--- src/rtl/intctl_pkg.sv ---
// Shared definitions for the interrupt controller.
// Contents: default sizing constants, acknowledge-timeout length and the FSM state enum.
package intctl_pkg;

  localparam int unsigned DEF_NUM_IRQ    = 8;
  localparam int unsigned DEF_VEC_W      = 3;
  localparam int unsigned TIMEOUT_CYCLES = 255;
  localparam int unsigned TO_CNT_W       = 8;

  typedef enum logic [2:0] {
    StIdle,
    StReq,
    StNreq,
    StSend,
    StClr,
    StWaitlo
  } intctl_state_e;

endpackage

--- src/rtl/intctl_prio_enc.sv ---
// Combinational priority encoder: reports the lowest-numbered set request bit.
// Ports:
//   i_req   - request vector
//   o_idx   - index of the lowest set bit (0 when none)
//   o_valid - at least one request bit is set
module intctl_prio_enc #(
  parameter int unsigned NUM_IRQ = 8,
  parameter int unsigned VEC_W   = 3
) (
  input  logic [NUM_IRQ-1:0] i_req,
  output logic [VEC_W-1:0]   o_idx,
  output logic               o_valid
);

  always_comb begin
    o_idx   = '0;
    o_valid = 1'b0;
    for (int i = 0; i < int'(NUM_IRQ); i++) begin
      if (i_req[i] && !o_valid) begin
        o_idx   = VEC_W'(i);
        o_valid = 1'b1;
      end
    end
  end

endmodule

--- src/rtl/interrupt_controller.sv ---
// Interrupt controller with a maskable request bank, one edge-triggered NMI and a serial
// vector handshake (INT/INA, then the vector shifted out MSB first on INTD).
// Optional feature: define INTCTL_ACK_TIMEOUT_EN to abandon an unacknowledged INT/NMI after
// TIMEOUT_CYCLES cycles and expose the sticky ack_timeout flag.
// Ports:
//   clk, reset        - clock, asynchronous active-high reset
//   irq               - level requests (synchronous to clk)
//   nmi_req           - non-maskable request, rising-edge sensitive
//   mask_we/mask_wdata- mask register write (1 = line enabled)
//   INA               - processor acknowledge
//   INT, NMI          - registered interrupt requests to the processor
//   INTD              - serial vector data, 0 outside the send phase
//   pending           - pending register
//   busy              - FSM not idle
//   ack_timeout       - sticky timeout flag (only with INTCTL_ACK_TIMEOUT_EN)
module interrupt_controller
  import intctl_pkg::*;
#(
  parameter int unsigned NUM_IRQ = DEF_NUM_IRQ,
  parameter int unsigned VEC_W   = DEF_VEC_W
) (
  input  logic               clk,
  input  logic               reset,
  input  logic [NUM_IRQ-1:0] irq,
  input  logic               nmi_req,
  input  logic               mask_we,
  input  logic [NUM_IRQ-1:0] mask_wdata,
  input  logic               INA,
  output logic               INT,
  output logic               NMI,
  output logic               INTD,
  output logic [NUM_IRQ-1:0] pending,
`ifdef INTCTL_ACK_TIMEOUT_EN
  output logic               ack_timeout,
`endif
  output logic               busy
);

  intctl_state_e      r_state, w_state_d;
  logic [NUM_IRQ-1:0] r_mask;
  logic [NUM_IRQ-1:0] r_pending, w_pending_d;
  logic [NUM_IRQ-1:0] w_clr_mask;
  logic               r_nmi_prev;
  logic               r_nmi_pend, w_nmi_pend_d;
  logic               w_nmi_edge, w_nmi_clr;
  logic [VEC_W-1:0]   r_vec, w_vec_d;
  logic [VEC_W-1:0]   r_bit, w_bit_d;
  logic [VEC_W-1:0]   w_enc_idx;
  logic               w_enc_valid;
  logic               r_int, r_nmi;
  logic               w_waiting;
  logic               w_timeout;

  intctl_prio_enc #(
    .NUM_IRQ (NUM_IRQ),
    .VEC_W   (VEC_W)
  ) u_prio_enc (
    .i_req   (r_pending & r_mask),
    .o_idx   (w_enc_idx),
    .o_valid (w_enc_valid)
  );

  assign w_waiting = (r_state == StReq) || (r_state == StNreq);

`ifdef INTCTL_ACK_TIMEOUT_EN
  logic [TO_CNT_W-1:0] r_to_cnt, w_to_cnt_d;
  logic                r_ack_to, w_ack_to_d;

  // The count holds the number of cycles already spent waiting, so the request is dropped at
  // the end of the TIMEOUT_CYCLES-th waiting cycle.
  assign w_timeout = w_waiting && !INA && (r_to_cnt == TO_CNT_W'(TIMEOUT_CYCLES - 1));

  always_comb begin
    w_to_cnt_d = '0;
    if (w_waiting && (w_state_d == r_state)) begin
      w_to_cnt_d = r_to_cnt + 1'b1;
    end
    w_ack_to_d = r_ack_to;
    if (mask_we) begin
      w_ack_to_d = 1'b0;
    end
    if (w_timeout) begin
      w_ack_to_d = 1'b1;
    end
  end

  always_ff @(posedge clk or posedge reset) begin
    if (reset) begin
      r_to_cnt <= '0;
      r_ack_to <= 1'b0;
    end else begin
      r_to_cnt <= w_to_cnt_d;
      r_ack_to <= w_ack_to_d;
    end
  end

  assign ack_timeout = r_ack_to;
`else
  assign w_timeout = 1'b0;
`endif

  always_comb begin
    w_state_d  = r_state;
    w_vec_d    = r_vec;
    w_bit_d    = r_bit;
    w_nmi_clr  = 1'b0;
    w_clr_mask = '0;
    unique case (r_state)
      StIdle: begin
        // NMI always wins over maskable requests on IDLE exit.
        if (r_nmi_pend) begin
          w_state_d = StNreq;
        end else if (w_enc_valid) begin
          w_state_d = StReq;
          w_vec_d   = w_enc_idx;
        end
      end
      StNreq: begin
        if (INA) begin
          w_nmi_clr = 1'b1;
          w_state_d = StWaitlo;
        end else if (w_timeout) begin
          w_state_d = StIdle;
        end
      end
      StReq: begin
        if (INA) begin
          w_state_d = StSend;
          w_bit_d   = VEC_W'(VEC_W - 1);
        end else if (w_timeout) begin
          w_state_d = StIdle;
        end
      end
      StSend: begin
        if (r_bit == '0) begin
          w_state_d = StClr;
        end else begin
          w_bit_d = r_bit - 1'b1;
        end
      end
      StClr: begin
        w_clr_mask = NUM_IRQ'(1) << r_vec;
        w_state_d  = StWaitlo;
      end
      StWaitlo: begin
        if (!INA) begin
          w_state_d = StIdle;
        end
      end
      default: w_state_d = StIdle;
    endcase
  end

  // New requests are OR-ed in after the clear so a same-cycle set wins.
  assign w_pending_d  = (r_pending & ~w_clr_mask) | (irq & r_mask);
  assign w_nmi_edge   = nmi_req & ~r_nmi_prev;
  assign w_nmi_pend_d = (r_nmi_pend & ~w_nmi_clr) | w_nmi_edge;

  always_ff @(posedge clk or posedge reset) begin
    if (reset) begin
      r_state    <= StIdle;
      r_mask     <= '0;
      r_pending  <= '0;
      r_nmi_prev <= 1'b0;
      r_nmi_pend <= 1'b0;
      r_vec      <= '0;
      r_bit      <= '0;
      r_int      <= 1'b0;
      r_nmi      <= 1'b0;
    end else begin
      r_state    <= w_state_d;
      if (mask_we) begin
        r_mask <= mask_wdata;
      end
      r_pending  <= w_pending_d;
      r_nmi_prev <= nmi_req;
      r_nmi_pend <= w_nmi_pend_d;
      r_vec      <= w_vec_d;
      r_bit      <= w_bit_d;
      r_int      <= (w_state_d == StReq);
      r_nmi      <= (w_state_d == StNreq);
    end
  end

  assign INT     = r_int;
  assign NMI     = r_nmi;
  assign INTD    = (r_state == StSend) ? r_vec[r_bit] : 1'b0;
  assign pending = r_pending;
  assign busy    = (r_state != StIdle);

endmodule
--- config.mk ---
export PLATFORM = asap7
export DESIGN_NAME = interrupt_controller
export DESIGN_NICKNAME = d
export VERILOG_FILES = /design/src/rtl/intctl_pkg.sv /design/src/rtl/intctl_prio_enc.sv /design/src/rtl/interrupt_controller.sv
export SDC_FILE = /design/constraint.sdc
export NUM_CORES = 1
export LEC_CHECK = 0
export ABC_AREA = 1
export ABC_CLOCK_PERIOD_IN_PS = 450
export BUFFER_PORTS_ARGS = -buffer_cell BUFx2_ASAP7_75t_R
export CELL_PAD_IN_SITES_DETAIL_PLACEMENT = 1
export CELL_PAD_IN_SITES_GLOBAL_PLACEMENT = 1
export CORE_MARGIN = 1.2
export CORE_UTILIZATION = 43
export CORNER = BC
export DETAILED_ROUTE_END_ITERATION = 16
export HOLD_SLACK_MARGIN = 6.0
export PLACE_DENSITY = 0.77
export SLEW_MARGIN = 20
export SYNTH_ARGS = -nofsm -noshare
export SYNTH_HDL_FRONTEND = slang
export SYNTH_SLANG_ARGS = --single-unit
--- constraint.sdc ---
# times in ps, capacitances in fF
create_clock -name clk -period 450 [get_ports clk]
set_input_delay 90 -clock clk [delete_from_list [all_inputs] [get_ports clk]]
set_output_delay 90 -clock clk [all_outputs]
set_load 0.5 [all_outputs]
==> results of run 1 <==
flip-flops by register name, summed over array words and instances, names as in the netlist:
| name | cells |
|---|---|
| r_mask | 8 |
| r_nmi_pend | 1 |
| pending | 8 |
| r_vec | 3 |
| r_bit | 3 |
| r_nmi_prev | 1 |
| NMI | 1 |
| r_state | 3 |
| INT | 1 |
logic make-up after synthesis:
group                  after synthesis  share of synthesized area, %
AOI/OAI and AO/OA                   36                         17.31
and+or+nand+nor                     65                         28.74
other                                1                        0.1796
buffers and inverters               42                         8.623
DFF                                 29                         45.15
stage by stage:
stage,total power (W),hold slack (ps),utilization (%),area [um2]
2_1_floorplan,0.0003150,39.11,-,25.57
3_3_place_gp,0.0003384,40.97,53.73,29.19
3_5_place_dp,0.0003405,40.67,53.73,29.19
4_1_cts,0.0003992,40.74,54.86,29.80
5_1_grt,0.0004131,42.26,54.86,29.80
6_report,0.0003956,40.60,54.86,29.80
synth_stat cells:
library cell / number
OR4x1: 1
BUFx2: 2
AND3x1: 9
DFFASRHQNx1: 29
NOR2x2: 11
AND2x2: 4
NOR3x1: 5
BUFx6f: 1
OR3x1: 1
OAI22x1: 10
AND4x2: 1
AOI21x1: 7
AND4x1: 1
INVx3: 1
AO21x1: 10
NOR2x1: 16
NAND2x2: 3
OAI21x1: 8
NAND3x1: 1
INVx1: 33
AO22x1: 1
OR2x2: 1
TIEHIx1: 1
NAND2x1: 11
INVx2: 5
area by class of cell:
| type | count | area, um2 |
|---|---|---|
| Sequential cell | 29 | 10.99 |
| Multi-Input combinational cell | 101 | 11.21 |
| Clock buffer | 7 | 0.6124 |
| Tap cell | 54 | 1.575 |
| Timing Repair Buffer | 32 | 2.333 |
| Inverter | 39 | 1.808 |
| Tie cell | 29 | 1.268 |
| Fill cell | 419 | 24.52 |
power by group:
group          leakage (nW)  internal (W)  switching (W)   total, W
Clock                 0.413     0.0000277      0.0000320  0.0000597
Sequential             3.45      0.000122      0.0000366   0.000159
Combinational          10.7     0.0000688       0.000108   0.000177
Total                  14.5      0.000219       0.000177   0.000396
critical path, cell delays in order (launching register included):
cell	delay (ps)
DFFASRHQNx1	53
INVx1	26
OAI21x1	10
AO21x1	18
AOI21x1	9
BUFx2	14
metal layers:
layer,vias up,global-route usage [%],part of all wire (%)
M3,60,11.16,48
M2,860,12.41,39
M7,-,0,0
M5,0,2.648,4.9
M1,642,-,-
M4,22,2.426,7.2
M6,0,0,0
path summary, 6_finish.rpt:
check	start	end	slack, ps	cells after the start
worst max-delay path	r_vec[0]	INTD	193	5
min in group asynchronous	reset	r_nmi_prev	98	2
worst min register to register	pending[7]	pending[7]	41	1
max in group asynchronous	reset	pending[6]	324	2
worst max register to register	r_mask[2]	INT	272	7
worst min-delay path	pending[7]	pending[7]	41	1
==> flow_summary_export.csv, run 1 <==
group,metric,value,unit
global_routing,grt_max_degree,30,
global_routing,track_usage,5.833,%
floorplanning,dieArea,98.49,um2
timing,hold_viol_final,0,
critical_path,worstSetupEndpointType,"output pin",
timing,maxSlewViolCount,0,
drt,vias,1584,
drt,antenna_left,0,
global_routing,grt_first_pass_wirelength,723,um
global_routing,grt_pass1_vias,1577,
run_status,status,"complete, no violations",
synth,ys_types,25,
critical_path,criticalPathCategory,"reg -> out",
synth,yosys_warnings,1,
timing,post-route-period-util,57.01,%
drt,drtPass1Iterations,3,
timing,tns,0,ps
clock_network,cts_tree,"built",
final_layout,layout_common_cells,"BUFx2, INVx1, DFFASRHQNx1, TIEHIx1, NOR2x1",
final_layout,nNetsFinal,258,
drt,wl_m4,31,um
synth,syn_inst,173,
timing,fmax,3898,MHz
drt,drc_errors,0,
floorplanning,die_x,9.924,um
final_layout,layout-drive-gt1-share,27.43,%
critical_path,worstSetupStartpointType,"flip-flop",
clock_network,root_buffer,"BUFx2",
hold_path,min_path_type,"reg -> reg",
synth,synth_area_leaders,"DFFASRHQNx1, NOR2x2, OAI22x1",
clock_network,cts_max_level,2,
final_layout,fin_cells,291,
floorplanning,coreArea,54.33,um2
run,maxCapViolations,0,
pwr,peakVddDrop,2.635,mV
final_layout,mostFrequentLayoutCell,"BUFx2",
drt,drt-m2-wl,169,um
placement,pre_cts_ws,234.9,ps
timing,rsz0062_at_grt,"no",
timing,tightest_slew,179.4,ps
placement,placement.io_buffers,32,
placement,dp_cells,284,
floorplanning,start_util,44.82,%
timing,period_needed,256.5,ps
synth,synth_top_cell_by_area,"DFFASRHQNx1",
clock_network,cts.sinks,29,
synth,synth-seq-cells,29,
final_layout,area_growth,22.39,%
placement,place.gp.congestion,0.5159,
timing,slew_headroom,43.93,%
clock_network,clockBufferDepth,2,
synth,yosysSeqAreaShare,45.15,%
floorplanning,io_pins,33,
clock_network,holdBufCountCts,0,
pwr,p_per_area,13280,nW/um2
drt,viasPerCell,5.443,
drt,wl_m3,207,um
synth,avgSynthCellArea,0.1407,um2
timing,post-route-worst-setup-slack,193.5,ps
drt,wl_per_cell,1.478,um
placement,dp_hpwl,353.2,um
clock_network,clock_latency,36,ps
critical_path,worst_ep_required_time,360,ps
floorplanning,num_rows,27,
final_layout,n_antenna_cell,0,
clock_network,cts_resized,0,
timing,setup_violations,0,
synth,synth_top_area_share,45.15,%
clock_network,postCtsSetupRepairBufs,0,
timing,skew,3.173,ps
drt,first_iter_violations,22,
critical_path,arrival,167,ps
floorplanning,die_h,9.924,um
pwr,leakagePower,14.55,nW
clock_network,cts_made_buffers,5,
drt,drt-total-wl,430,um
critical_path,path_max_fanout,6,
synth,netlist_area,24.35,um2
clock_network,path_clk_slew,20,ps
global_routing,overflow,0,
No activity file was read; power rests on OpenSTA's default activity.
==> run 2: changes to the inputs <==
Settings changed: ABC_CLOCK_PERIOD_IN_PS 450 to 250.
Clock period 450 ps to 250 ps, I/O delays scaled along.
==> run 2 against run 1 <==
Effect of this change:
- highest routed layer unchanged
- sequential cell count unchanged
- largest cell class unchanged
- non-clock buffer count increased by 1
- critical path depth unchanged
- global-route usage increased by 0.064 points
==> flow_summary_export.csv, run 2 (same netlist as run 1, synthesis figures left out) <==
group,metric,value,unit
run_status,status,"complete, no violations",
timing,period_needed,219.7,ps
critical_path,slowest_delay,54,ps
floorplanning,die_h,9.924,um
critical_path,criticalPathCategory,"reg -> out",
drt,first_iter_violations,15,
clock_network,cts_tree,"built",
critical_path,path_max_fanout,6,
drt,dr.max_layer_used,"M5",
clock_network,cts.sinks,29,
final_layout,fillerInstances,393,
final_layout,n_antenna_cell,0,
clock_network,cts_max_level,2,
clock_network,root_buffer,"BUFx2",
timing,tns,0,ps
global_routing,grt_pass1_vias,1596,
timing,tightest_slew,92.92,ps
floorplanning,io_pins,33,
drt,drc_errors,0,
timing,setup_violations,0,
timing,skew,3.090,ps
drt,antenna_left,0,
global_routing,overflow,0,
timing,hold_viol_final,0,
final_layout,mostFrequentLayoutCell,"BUFx2",
hold_path,min_path_type,"in -> reg",
critical_path,cp_num_buf_inv,2,
clock_network,clockBufferDepth,2,
timing,slew_headroom,70.96,%
floorplanning,start_util,44.82,%
critical_path,cp_cell_sequence,"INVx1 > OAI21x1 > AO21x1 > AOI21x1 > BUFx2",
timing,post-route-period-util,87.87,%
clock_network,postCtsSetupRepairBufs,0,
floorplanning,die_x,9.924,um
clock_network,cts_made_buffers,5,
drt,drtPass1Iterations,2,
drt,drt-total-wl,434,um
drt,wl_m4,29,um
critical_path,worstSetupEndpointType,"output pin",
timing,fmax,4552,MHz
critical_path,worst_ep_required_time,200,ps
placement,placement.io_buffers,32,
global_routing,track_usage,5.898,%
drt,drt-m2-wl,183,um
pwr,leakagePower,14.66,nW
floorplanning,num_rows,27,
drt,wl_per_cell,1.481,um
drt,wl_m3,202,um
clock_network,cts_resized,0,
critical_path,critPathTopFamily,"flip-flops",
placement,place.gp.congestion,0.5423,
pwr,peakVddDrop,4.276,mV
hold_path,min_from,"nmi_req",
final_layout,layout-drive-gt1-share,28.03,%
floorplanning,dieArea,98.49,um2
clock_network,path_clk_slew,21,ps
critical_path,cp.depth,5,
drt,viasPerCell,5.382,
timing,rsz0062_at_grt,"no",
floorplanning,coreArea,54.33,um2
drt,vias,1577,
critical_path,reg2regPathDepth,7,
hold_path,min_path_cells,1,
critical_path,timing.rr.start,"r_mask[0]",
critical_path,slowest_stage,"DFFASRHQNx1",
critical_path,startpoint,"r_vec[0]",
critical_path,arrival,170,ps
run,maxCapViolations,0,
final_layout,layout_common_cells,"BUFx2, INVx1, DFFASRHQNx1, TIEHIx1, NOR2x1",
critical_path,worstSetupStartpointType,"flip-flop",
final_layout,area_growth,23.05,%
global_routing,grt_first_pass_wirelength,738,um
clock_network,holdBufCountCts,0,
pwr,p_per_area,23960,nW/um2
final_layout,nNetsFinal,259,
global_routing,grt_max_degree,17,
final_layout,final_util,55.15,%
timing,maxSlewViolCount,0,
placement,dp_hpwl,356.6,um
clock_network,clock_latency,36,ps
run 2: final cells by class:
| class | instances | area [um2] | area share (%) |
|---|---|---|---|
| clock buffers | 7 | 0.6124 | 2.044 |
| well taps | 54 | 1.575 | 5.255 |
| inverters | 39 | 1.808 | 6.034 |
| tie cells | 29 | 1.268 | 4.234 |
| clock inverters | 1 | 0.07290 | 0.2433 |
| multi-input cells | 101 | 11.21 | 37.42 |
| repair buffers | 33 | 2.420 | 8.078 |
| flip-flops and latches | 29 | 10.99 | 36.69 |
run 2: worst paths after layout:
kind	endpoint	slack (ps)
min in group asynchronous	r_nmi_pend	31
worst max register to register	INT	73
worst max-delay path	INTD	30
worst min-delay path	r_nmi_prev	11
worst min register to register	pending[7]	41
max in group asynchronous	r_bit[0]	160
run 2: routing by layer:
layer	GRT usage (%)	vias to the layer above
M1	-	645
M2	13.71	854
M3	10.65	58
M4	2.878	20
M5	1.751	0
M6	0	0
M7	0	-
run 2: through the flow:
step	power [W]	cell area [um2]	std cells	worst slack [ps]	hold slack (ps)
floorplan	0.0005670	25.57	201	84.32	39.11
global placement	0.0006098	29.28	285	76.68	40.21
detailed placement	0.0006126	29.28	285	73.18	40.83
CTS	0.0007253	29.96	293	27.69	9.440
global route	0.0007529	29.96	293	20.30	8.037
finish	0.0007178	29.96	293	30.33	10.84
run 2: power breakdown:
part	leakage, nW	switching (W)	total, W	internal, W
registers	3.45	0.0000662	0.000286	0.000220
clock network	0.462	0.0000619	0.000114	0.0000519
logic	10.7	0.000194	0.000318	0.000124
